This design was run with a modified .lib file in place of the original IHP SG13G2 PDK's. Gate delays, capacitances and power were changed (see the excerpt below), so these are not the results of the original IHP SG13G2. The PDK's .lef, .gds and wire RC files are unchanged.

`src/rtl/systolic_pkg.sv`:
```
// Shared types and constants for the 3x3 systolic array sequencer.
package systolic_pkg;

  localparam int unsigned ARR_DIM  = 3;
  localparam int unsigned FEED_LEN = 2 * ARR_DIM - 1;
  localparam int unsigned BUF_N    = ARR_DIM * ARR_DIM;
  localparam int unsigned ADDR_W   = 4;
  localparam int unsigned T_W      = 3;

  typedef enum logic [2:0] {
    ST_IDLE,
    ST_CLEAR,
    ST_FEED,
    ST_DRAIN,
    ST_DONE
  } state_t;

endpackage

```
`src/rtl/systolic_skew_buf.sv`:
```
// A/B operand buffers with write port and the diagonal skew mux feeding the array edges.
module systolic_skew_buf
  import systolic_pkg::*;
#(
  parameter int unsigned data_size = 32
) (
  input  logic                 clk,
  input  logic                 rst,
  input  logic                 busy,
  input  logic                 ld_en,
  input  logic                 ld_sel,
  input  logic [ADDR_W-1:0]    ld_addr,
  input  logic [data_size-1:0] ld_data,
  input  logic                 feed_en,
  input  logic [T_W-1:0]       t,
  output logic [data_size-1:0] a1,
  output logic [data_size-1:0] a2,
  output logic [data_size-1:0] a3,
  output logic [data_size-1:0] b1,
  output logic [data_size-1:0] b2,
  output logic [data_size-1:0] b3
);

  logic [data_size-1:0] a_buf [BUF_N];
  logic [data_size-1:0] b_buf [BUF_N];
  logic [data_size-1:0] a_nxt [ARR_DIM];
  logic [data_size-1:0] b_nxt [ARR_DIM];
  logic [data_size-1:0] a_q   [ARR_DIM];
  logic [data_size-1:0] b_q   [ARR_DIM];
  logic                 wr_ok;

  assign wr_ok = ld_en && !busy && (ld_addr < ADDR_W'(BUF_N));

  always_ff @(posedge clk) begin
    if (rst) begin
      for (int n = 0; n < int'(BUF_N); n++) begin
        a_buf[n] <= '0;
        b_buf[n] <= '0;
      end
    end else if (wr_ok) begin
      if (ld_sel) b_buf[ld_addr] <= ld_data;
      else        a_buf[ld_addr] <= ld_data;
    end
  end

  // Row i sees A[i][t-i], column j sees B[t-j][j]; out-of-window slots feed zero.
  always_comb begin
    for (int i = 0; i < int'(ARR_DIM); i++) begin
      a_nxt[i] = '0;
      b_nxt[i] = '0;
      for (int k = 0; k < int'(ARR_DIM); k++) begin
        if (int'(t) == i + k) begin
          a_nxt[i] = a_buf[int'(ARR_DIM) * i + k];
          b_nxt[i] = b_buf[int'(ARR_DIM) * k + i];
        end
      end
    end
  end

  always_ff @(posedge clk) begin
    for (int i = 0; i < int'(ARR_DIM); i++) begin
      if (rst || !feed_en) begin
        a_q[i] <= '0;
        b_q[i] <= '0;
      end else begin
        a_q[i] <= a_nxt[i];
        b_q[i] <= b_nxt[i];
      end
    end
  end

  assign a1 = a_q[0];
  assign a2 = a_q[1];
  assign a3 = a_q[2];
  assign b1 = b_q[0];
  assign b2 = b_q[1];
  assign b3 = b_q[2];

endmodule

```
`src/rtl/systolic_ctrl.sv`:
```
// Sequencer for the 3x3 output-stationary MAC array: clear, skewed feed, drain, done.
module systolic_ctrl
  import systolic_pkg::*;
#(
  parameter int unsigned data_size = 32,
  parameter int unsigned DRAIN_CYC = 4
) (
  input  logic                 clk,
  input  logic                 rst,
  input  logic                 ld_en,
  input  logic                 ld_sel,
  input  logic [ADDR_W-1:0]    ld_addr,
  input  logic [data_size-1:0] ld_data,
  input  logic                 start,
  output logic                 busy,
  output logic                 done,
  output logic                 arr_rst,
  output logic [data_size-1:0] a1,
  output logic [data_size-1:0] a2,
  output logic [data_size-1:0] a3,
  output logic [data_size-1:0] b1,
  output logic [data_size-1:0] b2,
  output logic [data_size-1:0] b3
);

  localparam int unsigned DRAIN_W = (DRAIN_CYC > 1) ? $clog2(DRAIN_CYC) : 1;

  state_t             state_q, state_d;
  logic [T_W-1:0]     t_q, t_d;
  logic [DRAIN_W-1:0] drain_q, drain_d;
  logic               busy_d, done_d, feed_d;

  always_ff @(posedge clk) begin
    if (rst) begin
      state_q <= ST_IDLE;
      t_q     <= '0;
      drain_q <= '0;
      busy    <= 1'b0;
      done    <= 1'b0;
    end else begin
      state_q <= state_d;
      t_q     <= t_d;
      drain_q <= drain_d;
      busy    <= busy_d;
      done    <= done_d;
    end
  end

  always_comb begin
    state_d = state_q;
    t_d     = t_q;
    drain_d = drain_q;
    case (state_q)
      ST_IDLE:  if (start) state_d = ST_CLEAR;
      ST_CLEAR: begin
        state_d = ST_FEED;
        t_d     = '0;
      end
      ST_FEED: begin
        if (t_q == T_W'(FEED_LEN - 1)) begin
          state_d = ST_DRAIN;
          drain_d = '0;
        end else begin
          t_d = t_q + T_W'(1);
        end
      end
      ST_DRAIN: begin
        if (drain_q == DRAIN_W'(DRAIN_CYC - 1)) state_d = ST_DONE;
        else                                    drain_d = drain_q + DRAIN_W'(1);
      end
      ST_DONE:  state_d = start ? ST_CLEAR : ST_IDLE;
      default:  state_d = ST_IDLE;
    endcase
    // Registered flags track the state being entered so they line up with it.
    busy_d = (state_d == ST_CLEAR) || (state_d == ST_FEED) || (state_d == ST_DRAIN);
    done_d = (state_d == ST_DONE);
    feed_d = (state_d == ST_FEED);
  end

  assign arr_rst = rst || (state_q == ST_CLEAR);

  systolic_skew_buf #(
    .data_size (data_size)
  ) u_skew_buf (
    .clk     (clk),
    .rst     (rst),
    .busy    (busy),
    .ld_en   (ld_en),
    .ld_sel  (ld_sel),
    .ld_addr (ld_addr),
    .ld_data (ld_data),
    .feed_en (feed_d),
    .t       (t_d),
    .a1      (a1),
    .a2      (a2),
    .a3      (a3),
    .b1      (b1),
    .b2      (b2),
    .b3      (b3)
  );

endmodule

```
`config.mk`:
```
export PLATFORM = ihp-sg13g2
export DESIGN_NAME = systolic_ctrl
export DESIGN_NICKNAME = d
export VERILOG_FILES = /design/src/rtl/systolic_pkg.sv /design/src/rtl/systolic_skew_buf.sv /design/src/rtl/systolic_ctrl.sv
export SDC_FILE = /design/constraint.sdc
export NUM_CORES = 1
export LEC_CHECK = 0
export BUFFER_PORTS_ARGS = -buffer_cell sg13g2_buf_2
export CAP_MARGIN = 10
export CORE_ASPECT_RATIO = 0.6
export CORE_UTILIZATION = 40
export CTS_BUF_LIST = sg13g2_buf_4
export DETAILED_ROUTE_END_ITERATION = 10
export GPL_TIMING_DRIVEN = 0
export LIB_FILES = /design/modified/sg13g2_stdcell_typ_1p20V_25C.lib
export PLACE_DENSITY = 0.56
export SLEW_MARGIN = 25
export SYNTH_ARGS = -nofsm -noshare
export SYNTH_HDL_FRONTEND = slang
export SYNTH_SLANG_ARGS = --single-unit
```
`constraint.sdc`:
```
create_clock -name clk -period 2.7 [get_ports clk]
set_input_delay 0.405 -clock clk [delete_from_list [all_inputs] [get_ports clk]]
set_output_delay 0.405 -clock clk [all_outputs]
set_load 0.02 [all_outputs]
```
`ihp-sg13g2_excerpts/config.mk`:
```
# Some lines of ihp-sg13g2/config.mk
# The design's config.mk overrides what is set with ?=.
export DONT_USE_CELLS += \
sg13g2_lgcp_1 \
sg13g2_sighold \
sg13g2_slgcp_1 \
sg13g2_dfrbp_2
export IO_PLACER_V ?= Metal2
export IO_PLACER_H ?= Metal3
export MIN_ROUTING_LAYER    ?= Metal2
export MAX_ROUTING_LAYER    ?= Metal5
```
`ihp-sg13g2_excerpts/tech.lef`:
```
# Some lines of ihp-sg13g2/lef/sg13g2_tech.lef
LAYER Metal2
  TYPE ROUTING ;
  DIRECTION VERTICAL ;
  PITCH 0.48 ;
  WIDTH 0.20 ;
END Metal2
LAYER Metal3
  TYPE ROUTING ;
  DIRECTION HORIZONTAL ;
  PITCH 0.42 ;
  WIDTH 0.20 ;
END Metal3
LAYER Metal4
  TYPE ROUTING ;
  DIRECTION VERTICAL ;
  PITCH 0.48 ;
  WIDTH 0.20 ;
END Metal4
LAYER Metal5
  TYPE ROUTING ;
  DIRECTION HORIZONTAL ;
  PITCH 0.42 ;
  WIDTH 0.20 ;
END Metal5
# Some lines of ihp-sg13g2/lef/sg13g2_stdcell.lef
SITE CoreSite
  CLASS CORE ;
  SIZE 0.48 BY 3.78 ;
END CoreSite
```
`ihp-sg13g2_excerpts/setRC.tcl`:
```
# Some lines of ihp-sg13g2/setRC.tcl
# kohm/um and pF/um, for estimates until the routed wires are extracted.
set_layer_rc -layer Metal2 -resistance 2.53519E-03 -capacitance 1.69121E-04
set_layer_rc -layer Metal3 -resistance 1.54329E-03 -capacitance 1.82832E-04
set_layer_rc -layer Metal4 -resistance 6.31424E-04 -capacitance 1.66454E-04
set_layer_rc -layer Metal5 -resistance 6.84051E-04 -capacitance 8.57431E-05
set_wire_rc -signal -resistance 2.07259E-03 -capacitance 1.73072E-04
set_wire_rc -clock -resistance 2.48603E-03 -capacitance 1.44812E-04
```
`ihp-sg13g2_excerpts/modified/cells.lib`:
```
/* modified .lib (not the original values) */
/* An excerpt, not the whole library; the values are the modified ones that the flow read. Cells:
   for some kinds of gate, the type with the most instances after synthesis (run 1). Some cells of
   the worst setup path after synthesis (run 1) are included. Some of that path's arcs have their
   delay table, with only the index points near the path's slews and loads. Of an arc's conditions,
   only those that set its delay on the path are kept. The other tables are samples, cut to their
   first index points. Everything else is left out. */
/* /design/modified/sg13g2_stdcell_typ_1p20V_25C.lib (modified) */
library (sg13g2_stdcell_typ_1p20V_25C) {
  delay_model : table_lookup;
  capacitive_load_unit (1,pf);
  leakage_power_unit : "1pW";
  time_unit : "1ns";
  voltage_unit : "1V";
  nom_voltage : 1.2;
  power_lut_template (POWER_7x7ds1) {
    variable_1 : input_transition_time;
    variable_2 : total_output_net_capacitance;
  }
  lu_table_template (TIMING_DELAY_7x7ds1) {
    variable_1 : input_net_transition;
    variable_2 : total_output_net_capacitance;
  }
  power_lut_template (passive_POWER_7x1ds1) {
    variable_1 : input_transition_time;
  }
  cell (sg13g2_a21oi_2) {
    area : 14.5152;
    cell_leakage_power : 96.1573;
    pin (Y) {
      direction : "output";
      function : "!((A1*A2)+B1)";
      timing () {
        related_pin : "A2";
        timing_sense : negative_unate;
        timing_type : combinational;
        cell_rise (TIMING_DELAY_7x7ds1) {
          index_1 ("0.0966, 0.174, 0.3294");
          index_2 ("0.001, 0.0468");
          values ( \
            "0.134318, 0.374244", \
            "0.161655, 0.421842", \
            "0.196724, 0.505921" \
          );
        }
      }
    }
    pin (A1) {
      direction : "input";
      capacitance : 0.00575491;
    }
    pin (A2) {
      direction : "input";
      capacitance : 0.00601948;
    }
    pin (B1) {
      direction : "input";
      capacitance : 0.00558371;
    }
  }
  cell (sg13g2_a22oi_1) {
    area : 10.8486;
    pin (Y) {
      direction : "output";
      function : "!((A1*A2)+(B1*B2))";
      timing () {
        related_pin : "B1";
        timing_sense : negative_unate;
        timing_type : combinational;
        when : "(A1 * !A2)";
        cell_fall (TIMING_DELAY_7x7ds1) {
          index_1 ("0.0966, 0.174");
          index_2 ("0.001, 0.0234");
          values ( \
            "0.111276, 0.290315", \
            "0.138082, 0.344319" \
          );
        }
      }
    }
    pin (A1) {
      direction : "input";
      capacitance : 0.00307257;
    }
    pin (A2) {
      direction : "input";
      capacitance : 0.00306473;
    }
    pin (B1) {
      direction : "input";
      capacitance : 0.00300749;
    }
    pin (B2) {
      direction : "input";
      capacitance : 0.00298524;
    }
  }
  cell (sg13g2_and4_1) {
    area : 14.5152;
    cell_leakage_power : 115.451;
    pin (X) {
      direction : "output";
      function : "(A*B*C*D)";
      timing () {
        related_pin : "A";
        timing_sense : positive_unate;
        timing_type : combinational;
        cell_rise (TIMING_DELAY_7x7ds1) {
          index_1 ("0.0186, 0.0966, 0.174");
          index_2 ("0.001, 0.0234");
          values ( \
            "0.150194, 0.259578", \
            "0.189895, 0.300185", \
            "0.222321, 0.333821" \
          );
        }
      }
    }
    pin (A) {
      direction : "input";
      capacitance : 0.00289112;
    }
    pin (B) {
      direction : "input";
      capacitance : 0.00304486;
    }
    pin (C) {
      direction : "input";
      capacitance : 0.00303925;
    }
    pin (D) {
      direction : "input";
      capacitance : 0.00304896;
    }
  }
  cell (sg13g2_buf_1) {
    area : 7.2576;
    cell_leakage_power : 58.468;
    pin (X) {
      direction : "output";
      function : "A";
    }
    pin (A) {
      direction : "input";
      capacitance : 0.00276134;
    }
  }
  cell (sg13g2_buf_4) {
    area : 14.5152;
    pin (X) {
      direction : "output";
      function : "A";
      timing () {
        related_pin : "A";
        timing_sense : positive_unate;
        timing_type : combinational;
        cell_rise (TIMING_DELAY_7x7ds1) {
          index_1 ("0.0186, 0.0966");
          index_2 ("0.001, 0.0936");
          values ( \
            "0.0977905, 0.202131", \
            "0.155336, 0.261309" \
          );
        }
      }
    }
    pin (A) {
      direction : "input";
      capacitance : 0.00451662;
    }
  }
  cell (sg13g2_buf_8) {
    area : 23.5872;
    pin (X) {
      direction : "output";
      function : "A";
      timing () {
        related_pin : "A";
        timing_sense : positive_unate;
        timing_type : combinational;
        cell_fall (TIMING_DELAY_7x7ds1) {
          index_1 ("0.0966, 0.174");
          index_2 ("0.001, 0.1872");
          values ( \
            "0.138273, 0.230392", \
            "0.172413, 0.267519" \
          );
        }
      }
    }
    pin (A) {
      direction : "input";
      capacitance : 0.0104503;
    }
  }
  cell (sg13g2_dfrbpq_1) {
    area : 48.9888;
    cell_leakage_power : 260.363;
    pin (Q) {
      direction : "output";
      function : "IQ";
      timing () {
        related_pin : "CLK";
        timing_sense : non_unate;
        timing_type : rising_edge;
        cell_fall (TIMING_DELAY_7x7ds1) {
          index_1 ("0.0186, 0.0966");
          index_2 ("0.001, 0.0234, 0.039");
          values ( \
            "0.195942, 0.26558, 0.309538", \
            "0.243705, 0.313503, 0.357636" \
          );
        }
      }
    }
    pin (CLK) {
      direction : "input";
      capacitance : 0.00371137;
      internal_power () {
        rise_power (passive_POWER_7x1ds1) {
          index_1 ("0.0186, 0.0966");
          values ( \
            "0.0180063, 0.0173766" \
          );
        }
      }
    }
    pin (D) {
      direction : "input";
      capacitance : 0.00190229;
    }
    pin (RESET_B) {
      direction : "input";
      capacitance : 0.00681612;
    }
    ff (IQ,IQN) {
      clear : "RESET_B'";
      clocked_on : "CLK";
      next_state : "D";
    }
  }
  cell (sg13g2_inv_1) {
    area : 5.4432;
    cell_leakage_power : 39.692;
    pin (Y) {
      direction : "output";
      function : "!(A)";
      timing () {
        related_pin : "A";
        timing_sense : negative_unate;
        timing_type : combinational;
        cell_rise (TIMING_DELAY_7x7ds1) {
          index_1 ("0.0186, 0.0966");
          index_2 ("0.001, 0.0234");
          values ( \
            "0.0372221, 0.153663", \
            "0.0720985, 0.230556" \
          );
        }
      }
    }
    pin (A) {
      direction : "input";
      capacitance : 0.00275275;
    }
  }
  cell (sg13g2_mux2_1) {
    area : 18.144;
    cell_leakage_power : 133.023;
    pin (X) {
      direction : "output";
      function : "(!S*A0)+(S*A1)";
      timing () {
        related_pin : "A0";
        timing_sense : positive_unate;
        timing_type : combinational;
        cell_rise (TIMING_DELAY_7x7ds1) {
          index_1 ("0.0186, 0.0966, 0.174");
          index_2 ("0.001, 0.0234, 0.039");
          values ( \
            "0.111978, 0.212073, 0.27499", \
            "0.162314, 0.262881, 0.325934", \
            "0.196567, 0.2984, 0.361656" \
          );
        }
      }
    }
    pin (A0) {
      direction : "input";
      capacitance : 0.00383716;
    }
    pin (A1) {
      direction : "input";
      capacitance : 0.00398076;
    }
    pin (S) {
      direction : "input";
      capacitance : 0.00696943;
    }
  }
  cell (sg13g2_nand2_1) {
    area : 7.2576;
    cell_leakage_power : 32.4982;
    pin (Y) {
      direction : "output";
      function : "!(A*B)";
      internal_power () {
        related_pin : "B";
        rise_power (POWER_7x7ds1) {
          index_1 ("0.0186, 0.0966");
          index_2 ("0.001, 0.0234");
          values ( \
            "0.00285804, 0.00307421", \
            "0.00263453, 0.00287476" \
          );
        }
      }
    }
    pin (A) {
      direction : "input";
      capacitance : 0.00401144;
    }
    pin (B) {
      direction : "input";
      capacitance : 0.00413959;
    }
  }
  cell (sg13g2_nand3_1) {
    area : 9.072;
    pin (Y) {
      direction : "output";
      function : "!(A*B*C)";
      timing () {
        related_pin : "C";
        timing_sense : negative_unate;
        timing_type : combinational;
        cell_rise (TIMING_DELAY_7x7ds1) {
          index_1 ("0.0186, 0.0966");
          index_2 ("0.001, 0.0234");
          values ( \
            "0.053985, 0.164938", \
            "0.106216, 0.240098" \
          );
        }
      }
    }
    pin (A) {
      direction : "input";
      capacitance : 0.00400288;
    }
    pin (B) {
      direction : "input";
      capacitance : 0.00418319;
    }
    pin (C) {
      direction : "input";
      capacitance : 0.00414105;
    }
  }
  cell (sg13g2_nor2b_1) {
    area : 9.072;
    cell_leakage_power : 80.76;
    pin (Y) {
      direction : "output";
      function : "!(A+!B_N)";
      timing () {
        related_pin : "A";
        timing_sense : negative_unate;
        timing_type : combinational;
        cell_rise (TIMING_DELAY_7x7ds1) {
          index_1 ("0.0186, 0.0966");
          index_2 ("0.001, 0.0234, 0.039");
          values ( \
            "0.0434461, 0.206748, 0.317655", \
            "0.0716525, 0.250133, 0.361181" \
          );
        }
      }
    }
    pin (A) {
      direction : "input";
      capacitance : 0.00321583;
    }
    pin (B_N) {
      direction : "input";
      capacitance : 0.00249252;
    }
  }
  cell (sg13g2_o21ai_1) {
    area : 9.072;
    cell_leakage_power : 60.7872;
    pin (Y) {
      direction : "output";
      function : "!((A1+A2)*B1)";
      timing () {
        related_pin : "A1";
        timing_sense : negative_unate;
        timing_type : combinational;
        cell_rise (TIMING_DELAY_7x7ds1) {
          index_1 ("0.0186, 0.0966, 0.174");
          index_2 ("0.001, 0.0234");
          values ( \
            "0.0888992, 0.297424", \
            "0.126813, 0.340523", \
            "0.151466, 0.377407" \
          );
        }
      }
      internal_power () {
        related_pin : "B1";
        rise_power (POWER_7x7ds1) {
          index_1 ("0.0186, 0.0966");
          index_2 ("0.001, 0.0234");
          values ( \
            "0.00258921, 0.00337439", \
            "0.00235473, 0.00301353" \
          );
        }
      }
    }
    pin (A1) {
      direction : "input";
      capacitance : 0.00394471;
    }
    pin (A2) {
      direction : "input";
      capacitance : 0.0039085;
    }
    pin (B1) {
      direction : "input";
      capacitance : 0.00375527;
    }
  }
  cell (sg13g2_or2_1) {
    area : 9.072;
    cell_leakage_power : 65.4901;
    pin (X) {
      direction : "output";
      function : "(A+B)";
      timing () {
        related_pin : "B";
        timing_sense : positive_unate;
        timing_type : combinational;
        cell_fall (TIMING_DELAY_7x7ds1) {
          index_1 ("0.0186, 0.0966, 0.174");
          index_2 ("0.001, 0.0234, 0.039");
          values ( \
            "0.143647, 0.251828, 0.311707", \
            "0.197022, 0.306647, 0.367069", \
            "0.234877, 0.347033, 0.407844" \
          );
        }
      }
    }
    pin (A) {
      direction : "input";
      capacitance : 0.00249344;
    }
    pin (B) {
      direction : "input";
      capacitance : 0.00232009;
    }
  }
  cell (sg13g2_tiehi) {
    area : 7.2576;
    cell_leakage_power : 26.1297;
    pin (L_HI) {
      direction : "output";
      function : "1";
    }
  }
  cell (sg13g2_xor2_1) {
    area : 14.5152;
    cell_leakage_power : 86.864;
    pin (X) {
      direction : "output";
      function : "(A^B)";
      timing () {
        related_pin : "A";
        timing_sense : non_unate;
        timing_type : combinational;
        cell_rise (TIMING_DELAY_7x7ds1) {
          index_1 ("0.0186, 0.0966, 0.174");
          index_2 ("0.001, 0.0234, 0.039");
          values ( \
            "0.0575517, 0.186854, 0.275412", \
            "0.0855928, 0.219292, 0.308138", \
            "0.102753, 0.246597, 0.336188" \
          );
        }
      }
    }
    pin (A) {
      direction : "input";
      capacitance : 0.00677942;
    }
    pin (B) {
      direction : "input";
      capacitance : 0.00606002;
    }
  }
}
```
# results with the modified .lib
**Yosys cells after proc, flatten, opt, wreduce, memory -nomap -nowiden**

Memory sizes are Yosys's and may differ from the RTL's.
Index checks and enable logic that the tools add are counted.

- Flip-flop bits (word level): 10
- RAM bits: 768
- Input bits: 41
- Output and inout port bits: 195
- Logic and storage cells: 101
- Memories kept: 4

Memories:

| name | depth | width | read ports | clocked after Yosys merged registers in | write ports | line | RTL |
|---|---|---|---|---|---|---|---|
| u_skew_buf.a_buf | 9 | 32 | 9 | 0 | 9 | systolic_skew_buf.sv:24 | `logic [data_size-1:0] a_buf [BUF_N];` |
| u_skew_buf.b_buf | 9 | 32 | 9 | 0 | 9 | systolic_skew_buf.sv:25 | `logic [data_size-1:0] b_buf [BUF_N];` |
| u_skew_buf.a_q | 3 | 32 | 3 | 0 | 3 | systolic_skew_buf.sv:28 | `logic [data_size-1:0] a_q [ARR_DIM];` |
| u_skew_buf.b_q | 3 | 32 | 3 | 0 | 3 | systolic_skew_buf.sv:29 | `logic [data_size-1:0] b_q [ARR_DIM];` |

- $add $sub $neg: 2
- $lt $le $gt $ge: 1
- Eq/ne operators: 16
- Multiplexer cells: 53
- Bitwise gates (word level): 6
- Reduce and logical (&&, ||, !) cells: 14

Operator list:

| cell | number |
|---|---|
| 32-bit two-way mux | 26 |
| 32-bit OR reduction | 2 |
| 3-bit equality test, second input constant | 6 |
| 1-bit two-way mux | 16 |
| 3-bit by 2-bit equality test with 1-bit output, second input constant | 5 |
| 3-bit case mux with 5 select lines | 1 |
| 3-bit two-way mux | 4 |
| 4-bit two-way mux | 2 |
| 3-bit by 1-bit equality test with 1-bit output, second input constant | 2 |
| 3-bit logical NOT | 2 |
| 1-bit bitwise OR | 6 |
| 3-bit case mux with 2 select lines | 1 |
| 1-bit logical OR | 4 |
| 4-bit less-than comparator, second input constant | 1 |
| 2-bit two-way mux | 2 |
| 2-bit inequality test, second input constant | 2 |
| 2-bit case mux with 2 select lines | 1 |
| 3-bit by 1-bit adder with 3-bit output, second input constant | 1 |
| 3-bit AND reduction | 1 |
| 2-bit by 1-bit adder with 2-bit output, second input constant | 1 |
| 2-bit equality test, second input constant | 1 |
| 1-bit logical AND | 2 |
| 1-bit logical NOT | 2 |
| 2-bit nonzero test | 1 |

**Longest topological paths before layout**

Gate-level depths: netlist (run 1).

- Word-level depth: 9
- Depth in mapped cells: 10
- Depth with buffers taken out: 5

**Hierarchy**

Synthesis (run 1) repeated with hierarchy kept, for this count alone.

- Cells, all modules: 2,911
- Area total of the unflattened synthesis: 65,688.5 µm²

Modules (own cells, without submodules):

| module | instances | cells an instance | area an instance (µm²) | sequential area each (µm²) |
|---|---|---|---|---|
| systolic_skew_buf | 1 | 2,845 | 64,670.7 | 37,623.4 |
| systolic_ctrl | 1 | 66 | 1,017.8 | 440.9 |

**Least setup slack after synthesis (run 1)**

Ideal clock, no wire load.

- Path kind: register to register
- Start point: reg, netlist name done
- End point: mem u_skew_buf.a_q[2][10]
- Setup time: 0.169 ns
- Arrival: 1.832 ns
- Data required time: 2.531 ns
- Path slack: 0.699 ns
- Cell stages (with the launch flop): 10
- Buffers on the path: 4
- Clock period less this slack: 2.001 ns
- Path through: dfrbpq_1 > buf_8 > or2_1 > buf_2 > or4_1 > nand3_1 > buf_4 > buf_2 > a22oi_1 > a21oi_2

RTL lines:

| what | line |
|---|---|
| end, declared | systolic_skew_buf.sv:28 |

**Worst setup path in the final report (run 1)**

- Start point: in rst
- End point: out arr_rst

- Longest elaborated chain between the ends: 1

RTL lines:

| what | line | RTL |
|---|---|---|
| start, declared | systolic_ctrl.sv:9 | `input logic rst,` |
| 1-bit logical OR | systolic_ctrl.sv:80 | `assign arr_rst = rst \|\| (state_q == ST_CLEAR);` |
| end, declared | systolic_ctrl.sv:17 | `output logic arr_rst,` |

No other way between the ends.

**Use of the excerpt's cells after synthesis (run 1)**

Instances and area:

| cell | number | area of all instances (µm²) |
|---|---|---|
| nand2_1 | 1,155 | 8,382.5 |
| dfrbpq_1 | 777 | 38,064.3 |
| o21ai_1 | 548 | 4,971.5 |
| a21oi_2 | 183 | 2,656.3 |
| nor2b_1 | 157 | 1,424.3 |
| buf_1 | 151 | 1,095.9 |
| a22oi_1 | 133 | 1,442.9 |
| buf_4 | 78 | 1,132.2 |
| and4_1 | 65 | 943.5 |
| buf_8 | 40 | 943.5 |
| mux2_1 | 32 | 580.6 |
| nand3_1 | 8 | 72.6 |
| inv_1 | 7 | 38.1 |
| or2_1 | 6 | 54.4 |
| xor2_1 | 1 | 14.5 |
| tiehi | 1 | 7.3 |
| types not in the excerpt (21) | 465 | 5,517.6 |
| all cells | 3,807 | 67,341.9 |

**Slew, load and delay along the worst setup path after synthesis (run 1)**

Ideal clock, no wire load.

- Path kind: register to register
- Clock arrival at the launching flip-flop: 0.0000 ns

Arc by arc:

| cell | arc | edge in and out | input slew (ns) | fanout | load capacitance (pF) | arc delay (ns) |
|---|---|---|---|---|---|---|
| dfrbpq_1 | CLK to Q | rise to fall | 0.0000 | 2 | 0.0303 | 0.2735 |
| buf_8 | A to X | fall to fall | 0.1259 | 9 | 0.0352 | 0.1683 |
| or2_1 | B to X | fall to fall | 0.0448 | 1 | 0.0031 | 0.1719 |
| buf_2 | A to X | fall to fall | 0.0482 | 4 | 0.0134 | 0.1265 |
| or4_1 | C to X | fall to fall | 0.0477 | 1 | 0.0040 | 0.3129 |
| nand3_1 | C to Y | fall to rise | 0.0763 | 1 | 0.0047 | 0.1138 |
| buf_4 | A to X | rise to rise | 0.0934 | 10 | 0.0321 | 0.1885 |
| buf_2 | A to X | rise to rise | 0.0704 | 10 | 0.0314 | 0.1766 |
| a22oi_1 | B1 to Y | rise to fall | 0.1037 | 1 | 0.0059 | 0.1537 |
| a21oi_2 | A2 to Y | fall to rise | 0.1166 | 1 | 0.0019 | 0.1462 |

- Arrival: 1.8319 ns
- Data required time: 2.5307 ns
- Path slack: 0.6988 ns

# results with the modified .lib
==> flow_summary.json, run 1 <==
{
  "end_kind": "output port",
  "crit_cells": 10,
  "setup_viol": 19,
  "synth_common_cells": "1155 x nand2_1, 777 x dfrbpq_1, 548 x o21ai_1, 183 x a21oi_2, 157 x nor2b_1",
  "die_w_um": 565,
  "holdWs_ns": 0.126,
  "grt_max_degree": 17,
  "hold_depth": 4,
  "synth_most_common_cell": "nand2_1",
  "cp_top_family": "buffers and inverters",
  "r2r_cells": 11,
  "drive_above_1_share": 0.215,
  "die_y_um": 353,
  "min_to": "drain_q[1]$_SDFFE_PP0P_",
  "drc": 0,
  "cp.required_ns": 2.30,
  "outcome": "complete, but fails checks",
  "ff2ff_setup_slack_ns": -0.09,
  "utilization": 0.523,
  "critical_path_arrival_ns": 2.39,
  "hpwl_um": 166000,
  "final.min_clock_period_ns": 2.80,
  "hold_start": "rst",
  "ios": 236,
  "metal4_length_um": 6270,
  "fin_worst_skew_ns": 0.0453,
  "wl_metal3_um": 116000,
  "path_max_fanout": 8,
  "insertion_delay_ns": 1.03,
  "final_cell_area_sq_um": 86900,
  "layout.nets": 5518,
  "path_common_cell": "buf_4",
  "crit_slowest_cell": "buf_4",
  "syn_avg_cell_area_sq_um": 17.7,
  "synth-main-ff-cell": "dfrbpq_1",
  "fin_total_pwr_mw": 33.3,
  "grt_pass1_wl_um": 285000,
  "synth_top_area_share": 0.565,
  "path_clk_slew_ns": 0.07,
  "dieArea_sq_um": 199000,
  "crit_type": "primary input to output port",
  "cts.sinks": 777,
  "overflow": 0,
  "dr.pass1.iters": 5,
  "fmax_mhz": 358,
  "grt_antenna_before_repair": 3,
  "post-synth-top-area-cell": "dfrbpq_1",
  "path_cells": "buf_4 > buf_4 > inv_2 > buf_2 > buf_4 > buf_2 > buf_8 > buf_4 > o21ai_1 > buf_2",
  "drv_fanout": 1,
  "syn_inst": 3807,
  "dpl-instance-area_sq_um": 77600,
  "io_buffers": 201,
  "ant_nets": 0,
  "max_stage_delay_ns": 0.28,
  "route.vias.total": 31800,
  "n_tap_cell": 0,
  "ir_drop_mv": 12.9,
  "hp-class": "primary input to register",
  "areaGrowthSynthToFinish_pct": 29.0,
  "worst_slack_ns": -0.0959,
  "violations": "fanout limit, setup timing",
  "fin_crit_sh": 1.04,
  "regToRegEndpoint": "u_skew_buf.b_q[2][2]$_SDFF_PP0_",
  "critPathLaunchType": "primary input",
  "cts_made_buffers": 175,
  "worst-path-buf-inv": 9,
  "drt-initial-drc-count": 1851,
  "htreeDepth": 5,
  "ys_seq_elements": 777,
  "rows": 83,
  "synth.area.top_cells": "dfrbpq_1 57%, nand2_1 12%, o21ai_1 7.4%, a21oi_2 3.9%, a22oi_1 2.1%",
  "routed_wl_um": 209000,
  "ys_types": 37,
  "track_usage": 0.131,
  "tritoncts": "done",
  "finalWeightedCongestion": 0.473,
  "post_drt_wl_per_cell_um": 37.7,
  "rsz0062_at_grt": "true",
  "r2r-start": "done$_SDFF_PP0_",
  "dp_slack_ns": -2.21,
  "tightestPinTransition_ns": 0.820,
  "routed_via_density": 5.74,
  "power.density_nw_per_um2": 383,
  "yosysWarnings": 1,
  "maxCapViolations": 0,
  "leakagePower_nw": 2520,
  "cts.path.max_buffers": 4,
  "hold_violations": 0,
  "root_buffer": "buf_4",
  "metal2Wirelength_um": 84700,
  "core_sq_um": 166000,
  "grt_pass1_vias": 32700,
  "slew_viol_final": 0,
  "synthesis.area_sq_um": 67300,
  "start_util": 0.405,
  "max_slew_margin": 0.673,
  "ys_seq_area_frac": 0.565
}
power breakdown:
part	internal, mW	switching [mW]	total (mW)
logic	0.535	1.10	1.64
registers	25.2	0.0257	25.2
clock network	2.84	3.58	6.42
area by class of cell:
cell class	count	area, sq um
tie cells	777	5640
repair buffers	737	10100
multi-input cells	2621	24300
plain buffers	377	5470
flip-flops and latches	777	38100
fillers	9439	79200
diodes	1	5.44
clock buffers	217	3150
inverters	11	67.1
clock inverters	16	120
cells by family (layout without fill, tap and decap cells):
group / Yosys count / in the layout / share of synthesized area
and+or+nand+nor: 1639 / 1639 / 0.198
AOI/OAI and AO/OA: 949 / 949 / 0.151
DFF: 777 / 777 / 0.565
buffers and inverters: 408 / 1358 / 0.0767
muxes: 32 / 32 / 0.00862
other: 1 / 778 / 0.000108
xor gates and xnor gates: 1 / 1 / 0.000216
layer usage:
metal,vias up,share of wire,global-route usage
Metal5,-,0.010,0.00375
Metal1,16000,-,-
Metal4,71,0.030,0.00399
Metal2,14900,0.41,0.241
Metal3,850,0.55,0.269
worst max path at each step:
stage | slack (ns) | from | end
after detailed placement | -2.21 | state_q[1]$_SDFF_PP0_ | u_skew_buf.b_q[0][2]$_SDFF_PP0_
after CTS | -0.18 | state_q[0]$_SDFF_PP0_ | arr_rst
final | -0.1 | rst | arr_rst
after floorplan | 0.70 | done$_SDFF_PP0_ | u_skew_buf.a_q[2][10]$_SDFF_PP0_
after global placement | -0.48 | rst | arr_rst
after global routing | -0.26 | done$_SDFF_PP0_ | u_skew_buf.a_q[1][31]$_SDFF_PP0_
state kept, by name, summed over array words and instances, names as in the netlist:
signal / flops
u_skew_buf.b_buf: 288
busy: 1
drain_q: 2
state_q: 2
done: 1
t_q: 3
u_skew_buf.a_buf: 288
u_skew_buf.a_q: 96
u_skew_buf.b_q: 96
what timing repair did:
| item | in CTS | in global routing |
|---|---|---|
| hold buffers | 38 | 0 |
| setup buffers | 55 | 61 |
| endpoints found under the hold margin | 44 | 0 |
| setup endpoints to repair | 737 | 553 |
| resized for setup | 426 | 257 |
| pin swaps | 154 | 85 |
per-stage QoR:
stage	TNS [ns]	cells
2_1_floorplan	0	4583
3_3_place_gp	-64.92	4784
3_5_place_dp	-823.81	5171
4_1_cts	-3.65	5489
5_1_grt	-17.85	5533
6_report	-0.663	5534
worst reg2reg max path: stages, from the launching register on:
cell and delay, ns:
dfrbpq_2 0.30, buf_16 0.14, or2_1 0.18, or4_1 0.21
nand3_1 0.57, buf_4 0.33, buf_16 0.17, buf_16 0.13
buf_8 0.11, buf_16 0.10, a22oi_1 0.18, a21oi_2 0.21
cell usage in the layout, fill, tap and decap left out, types with 64 or more instances in the layout:
master and instances:
a21oi_2 192, buf_16 93, buf_2 357, buf_8 122, nor2b_1 157, nand2_1 1129
buf_1 373, tiehi 777, and4_1 64, buf_4 348, a22oi_1 133, nand2b_1 138
a221oi_1 64, o21ai_1 548, and2_1 64, dfrbpq_1 772
Power figures use the tool's default switching activity.
==> inputs of run 2 (changes only) <==
--- a/config.mk
+++ b/config.mk
@@ -7,7 +7,6 @@
 export LEC_CHECK = 0
 export BUFFER_PORTS_ARGS = -buffer_cell sg13g2_buf_2
 export CAP_MARGIN = 10
-export CORE_ASPECT_RATIO = 0.6
 export CORE_UTILIZATION = 40
 export CTS_BUF_LIST = sg13g2_buf_4
 export DETAILED_ROUTE_END_ITERATION = 10
# results with the modified .lib
==> flow_summary.json, run 2 (synthesis results as in run 1) <==
{
  "outcome": "complete, but fails checks",
  "violations": "fanout limit",
  "drv_fanout": 1,
  "dpl.cell_count": 5171,
  "maxCapViolations": 0,
  "rows": 108,
  "grt_pass1_vias": 31800,
  "fin_worst_skew_ns": 0.0489,
  "fin_crit_sh": 0.993,
  "r2r_cells": 11,
  "final_cells": 5562,
  "regToRegEndpoint": "u_skew_buf.a_buf[1][6]$_SDFFCE_PN0P_",
  "end_kind": "register",
  "hpwl_um": 153000,
  "root_buffer": "buf_4",
  "routed_via_density": 5.77,
  "rsz0062_at_grt": "true",
  "die_y_um": 445,
  "drc": 0,
  "r2r-start": "busy$_SDFF_PP0_",
  "internal_power_mw": 29.0,
  "dpl-instance-area_sq_um": 77600,
  "fin_total_pwr_mw": 33.8,
  "dr.pass1.iters": 5,
  "pwr-share-seq": 0.747,
  "htreeDepth": 5,
  "slew_viol_final": 0,
  "route.vias.total": 32100,
  "final.setup.tns_ns": 0,
  "ff2ff_setup_slack_ns": 0.02,
  "grt_max_degree": 17,
  "cts.sinks": 777,
  "fmax_mhz": 373,
  "final_cell_mix": "1100 x nand2_1, 777 x tiehi, 772 x dfrbpq_1, 548 x o21ai_1, 397 x buf_4",
  "dieArea_sq_um": 198000,
  "switching_share": 0.140,
  "overflow": 0,
  "power.density_nw_per_um2": 389,
  "crit_type": "register to register",
  "n_tap_cell": 0,
  "ant_nets": 0,
  "tightestPinTransition_ns": 0.792,
  "critPathLaunchType": "register",
  "drive_above_1_share": 0.227,
  "cts_made_buffers": 188,
  "utilization": 0.518,
  "hp-class": "primary input to register",
  "reg_top3": "u_skew_buf.a_buf x288, u_skew_buf.b_buf x288",
  "max_slew_margin": 0.684,
  "leakagePower_nw": 2560,
  "layout.nets": 5512,
  "finalWeightedCongestion": 0.488,
  "grt_antenna_before_repair": 4,
  "areaGrowthSynthToFinish_pct": 28.8,
  "clkPwrFrac": 0.208,
  "hold_start": "rst",
  "core_sq_um": 167000,
  "post_drt_wl_per_cell_um": 34.8,
  "path_clk_slew_ns": 0.08,
  "final_cell_area_sq_um": 86700,
  "hold_depth": 5,
  "final.min_clock_period_ns": 2.68,
  "min_to": "u_skew_buf.a_buf[4][20]$_SDFFCE_PN0P_",
  "p_sw_mw": 4.73,
  "critical_path_arrival_ns": 3.44,
  "ios": 236,
  "cts.path.max_buffers": 4,
  "grt_pass1_wl_um": 269000,
  "ir_drop_mv": 9.41,
  "layout.cells.most_common": "nand2_1",
  "setup_viol": 0,
  "cp.required_ns": 3.46,
  "insertion_delay_ns": 0.98,
  "die_w_um": 445,
  "path_max_fanout": 8,
  "routed_wl_um": 194000,
  "track_usage": 0.123,
  "hold_violations": 0,
  "io_buffers": 201,
  "start_util": 0.402,
  "drt-initial-drc-count": 2129,
  "tritoncts": "done",
  "combinationalPowerShare": 0.045
}
[run 2: changes by cell type in the layout (fill, tap and decap cells not counted), sizes merged]
cell | before | now
buf | 1293 | 1313
inv | 27 | 34
antennanp | 1 | 2
[run 2: worst max path at each step]
stage,startpoint,cells past startpoint,slack [ns],endpoint
floorplan,done$_SDFF_PP0_,9,0.70,u_skew_buf.a_q[2][10]$_SDFF_PP0_
CTS,state_q[0]$_SDFF_PP0_,6,-0.1,arr_rst
finish,busy$_SDFF_PP0_,11,0.02,u_skew_buf.a_buf[1][6]$_SDFFCE_PN0P_
global route,state_q[1]$_SDFF_PP0_,6,-0.22,arr_rst
detailed placement,state_q[1]$_SDFF_PP0_,11,-1.92,u_skew_buf.b_q[0][29]$_SDFF_PP0_
global placement,rst,7,-0.47,arr_rst
[run 2: stage by stage]
stage          hold slack (ns)  setup slack, ns
2_1_floorplan            0.383            0.699
3_3_place_gp             0.408           -0.468
3_5_place_dp             0.411            -1.92
4_1_cts                 0.0682          -0.0981
5_1_grt                0.00416           -0.215
6_report                 0.157           0.0199
[run 2: layer usage]
layer | track usage | vias to the layer above | routed length (um)
Metal1 | - | 16000 | -
Metal2 | 0.293 | 15100 | 97900
Metal3 | 0.202 | 925 | 87100
Metal4 | 0.00521 | 21 | 8610
Metal5 | 0.000361 | - | 243
[run 2: worst max-delay path, cell delays in order (launching register included)]
cell      delay [ns]
dfrbpq_2        0.32
nand2b_2        0.27
nand2b_2        0.30
buf_8           0.18
buf_16          0.12
nor4_2          0.34
buf_4           0.34
buf_16          0.16
buf_16          0.12
buf_16          0.11
nand2_2         0.09
o21ai_1         0.11
[run 2: area by class of cell]
class | instances | area, sq um
plain buffers | 388 | 5740
fillers | 9504 | 80600
inverters | 11 | 72.6
repair buffers | 707 | 8940
clock inverters | 23 | 178
flip-flops and latches | 777 | 38100
tie cells | 777 | 5640
clock buffers | 256 | 3720
diodes | 2 | 10.9
multi-input cells | 2621 | 24400
[run 2: what timing repair did]
action	CTS	global route
gates resized for setup	326	331
hold buffers	37	1
setup buffers	37	46
setup endpoints to repair	728	628
hold endpoints to repair	53	1
pin swaps	53	74
[run 2: power groups by stage]
stage	clock, mW	combinational, mW	sequential (mW)
after global placement	0	1.09	25.8
after floorplan	0	0.719	25.8
final	7.04	1.51	25.2
after detailed placement	0	1.24	25.8
after global routing	7.56	1.62	25.2
after CTS	7.04	1.37	25.2
==> inputs of run 3 (changes only) <==
--- a/config.mk
+++ b/config.mk
@@ -7,6 +7,7 @@
 export LEC_CHECK = 0
 export BUFFER_PORTS_ARGS = -buffer_cell sg13g2_buf_2
 export CAP_MARGIN = 10
+export CORE_ASPECT_RATIO = 1.2
 export CORE_UTILIZATION = 40
 export CTS_BUF_LIST = sg13g2_buf_4
 export DETAILED_ROUTE_END_ITERATION = 10
# results with the modified .lib
==> flow_summary.json, run 3 (synthesis results as in run 1) <==
{
  "grt_pass1_wl_um": 269000,
  "die_y_um": 484,
  "route.vias.total": 32100,
  "layout.cells.most_common": "nand2_1",
  "rows": 118,
  "ir_drop_mv": 8.00,
  "max_stage_delay_ns": 0.35,
  "power.density_nw_per_um2": 390,
  "fmax_mhz": 378,
  "ff2ff_setup_slack_ns": 0.05,
  "crit_slowest_cell": "nor4_2",
  "hold_violations": 0,
  "drv_fanout": 1,
  "tightestPinTransition_ns": 0.798,
  "holdWs_ns": 0.152,
  "grt_max_degree": 17,
  "setup_viol": 0,
  "overflow": 0,
  "ant_nets": 0,
  "dr.pass1.iters": 6,
  "rsz0062_at_grt": "true",
  "max_slew_margin": 0.682,
  "reg_top3": "u_skew_buf.a_buf x288, u_skew_buf.b_buf x288",
  "start_util": 0.404,
  "final_cells": 5543,
  "dieArea_sq_um": 198000,
  "finalWeightedCongestion": 0.485,
  "hp-class": "primary input to register",
  "core_sq_um": 167000,
  "cts.path.max_buffers": 4,
  "final.min_clock_period_ns": 2.65,
  "critical_path_arrival_ns": 3.42,
  "routed_via_density": 5.79,
  "end_kind": "register",
  "die_w_um": 410,
  "insertion_delay_ns": 0.99,
  "drc": 0,
  "routed_wl_um": 194000,
  "path_cells": "nand2b_1 > buf_4 > nand2b_2 > buf_8 > buf_16 > nor4_2 > buf_8 > buf_16 > buf_16 > buf_16 > nand2_2 > o21ai_1",
  "path_common_cell": "buf_16",
  "drive_above_1_share": 0.222,
  "ios": 236,
  "dpl.cell_count": 5170,
  "layout.nets": 5505,
  "n_tap_cell": 0,
  "drt-initial-drc-count": 2444,
  "violations": "fanout limit",
  "final_cell_mix": "1089 x nand2_1, 777 x tiehi, 771 x dfrbpq_1, 548 x o21ai_1",
  "cts_made_buffers": 182,
  "leakagePower_nw": 2540,
  "critPathLaunchType": "register",
  "fin_worst_skew_ns": 0.0574,
  "nFillCells": 9612,
  "path_clk_slew_ns": 0.08,
  "final.setup.tns_ns": 0,
  "hpwl_um": 153000,
  "grt_pass1_vias": 31800,
  "outcome": "complete, but fails checks",
  "post_drt_wl_per_cell_um": 34.9,
  "root_buffer": "buf_4",
  "areaGrowthSynthToFinish_pct": 27.9,
  "fin_crit_sh": 0.981,
  "tritoncts": "done",
  "io_buffers": 201,
  "cp.required_ns": 3.47,
  "grt_antenna_before_repair": 5,
  "cts.sinks": 777,
  "crit_type": "register to register",
  "track_usage": 0.123,
  "htreeDepth": 5,
  "maxCapViolations": 0,
  "path_max_fanout": 8,
  "slew_viol_final": 0,
  "fin_total_pwr_mw": 33.6
}
[run 3: report_power, final]
part	switching [mW]	internal [mW]
Sequential	0.0257	25.2
Clock	3.65	3.19
Combinational	1.01	0.513
[run 3: per-stage QoR]
step / worst slack (ns) / utilization / instance area [sq um]
5_1_grt: -0.126 / 0.516 / 86100
3_3_place_gp: -0.590 / 0.449 / 74800
3_5_place_dp: -2.19 / 0.465 / 77600
4_1_cts: -0.0837 / 0.504 / 84100
6_report: 0.0522 / 0.517 / 86100
2_1_floorplan: 0.699 / - / 73000
[run 3: path summary, 6_finish.rpt]
kind,start,endpoint,cells after the start
max,busy$_SDFF_PP0_,u_skew_buf.a_buf[1][8]$_SDFFCE_PN0P_,12
min,ld_addr[2],u_skew_buf.a_buf[5][0]$_SDFFCE_PN0P_,6
max reg2reg,busy$_SDFF_PP0_,u_skew_buf.a_buf[1][8]$_SDFFCE_PN0P_,12
min reg2reg,done$_SDFF_PP0_,done$_SDFF_PP0_,1
[run 3: critical path, delay by kind of cell, from the launching register on]
kind / cells / cell delay, ns
AOI/OAI and AO/OA: 1 / 0.11
and+or+nand+nor: 4 / 0.92
DFF: 1 / 0.31
buffers and inverters: 7 / 1.12
[run 3: layout make-up]
class,count,area (sq um),area share
clock buffers,245,3560,0.0413
flip-flops and latches,777,38100,0.442
repair buffers,705,8610,0.0999
tie cells,777,5640,0.0655
inverters,11,68.9,0.000800
clock inverters,14,116,0.00135
plain buffers,389,5680,0.0659
multi-input cells,2621,24400,0.283
diodes,4,21.8,0.000253
[run 3: what timing repair did]
item / in CTS / in global routing
endpoints found under the setup margin: 731 / 567
gates resized for setup: 358 / 257
hold endpoints to repair: 66 / 0
setup buffers: 43 / 39
pin swaps: 63 / 126
hold buffers: 38 / 0
[run 3: metal layers]
layer	vias to the layer above	routed length [um]	track usage
Metal1	16000	-	-
Metal2	15000	99700	0.302
Metal3	1051	82900	0.193
Metal4	23	10800	0.00598
Metal5	-	173	0
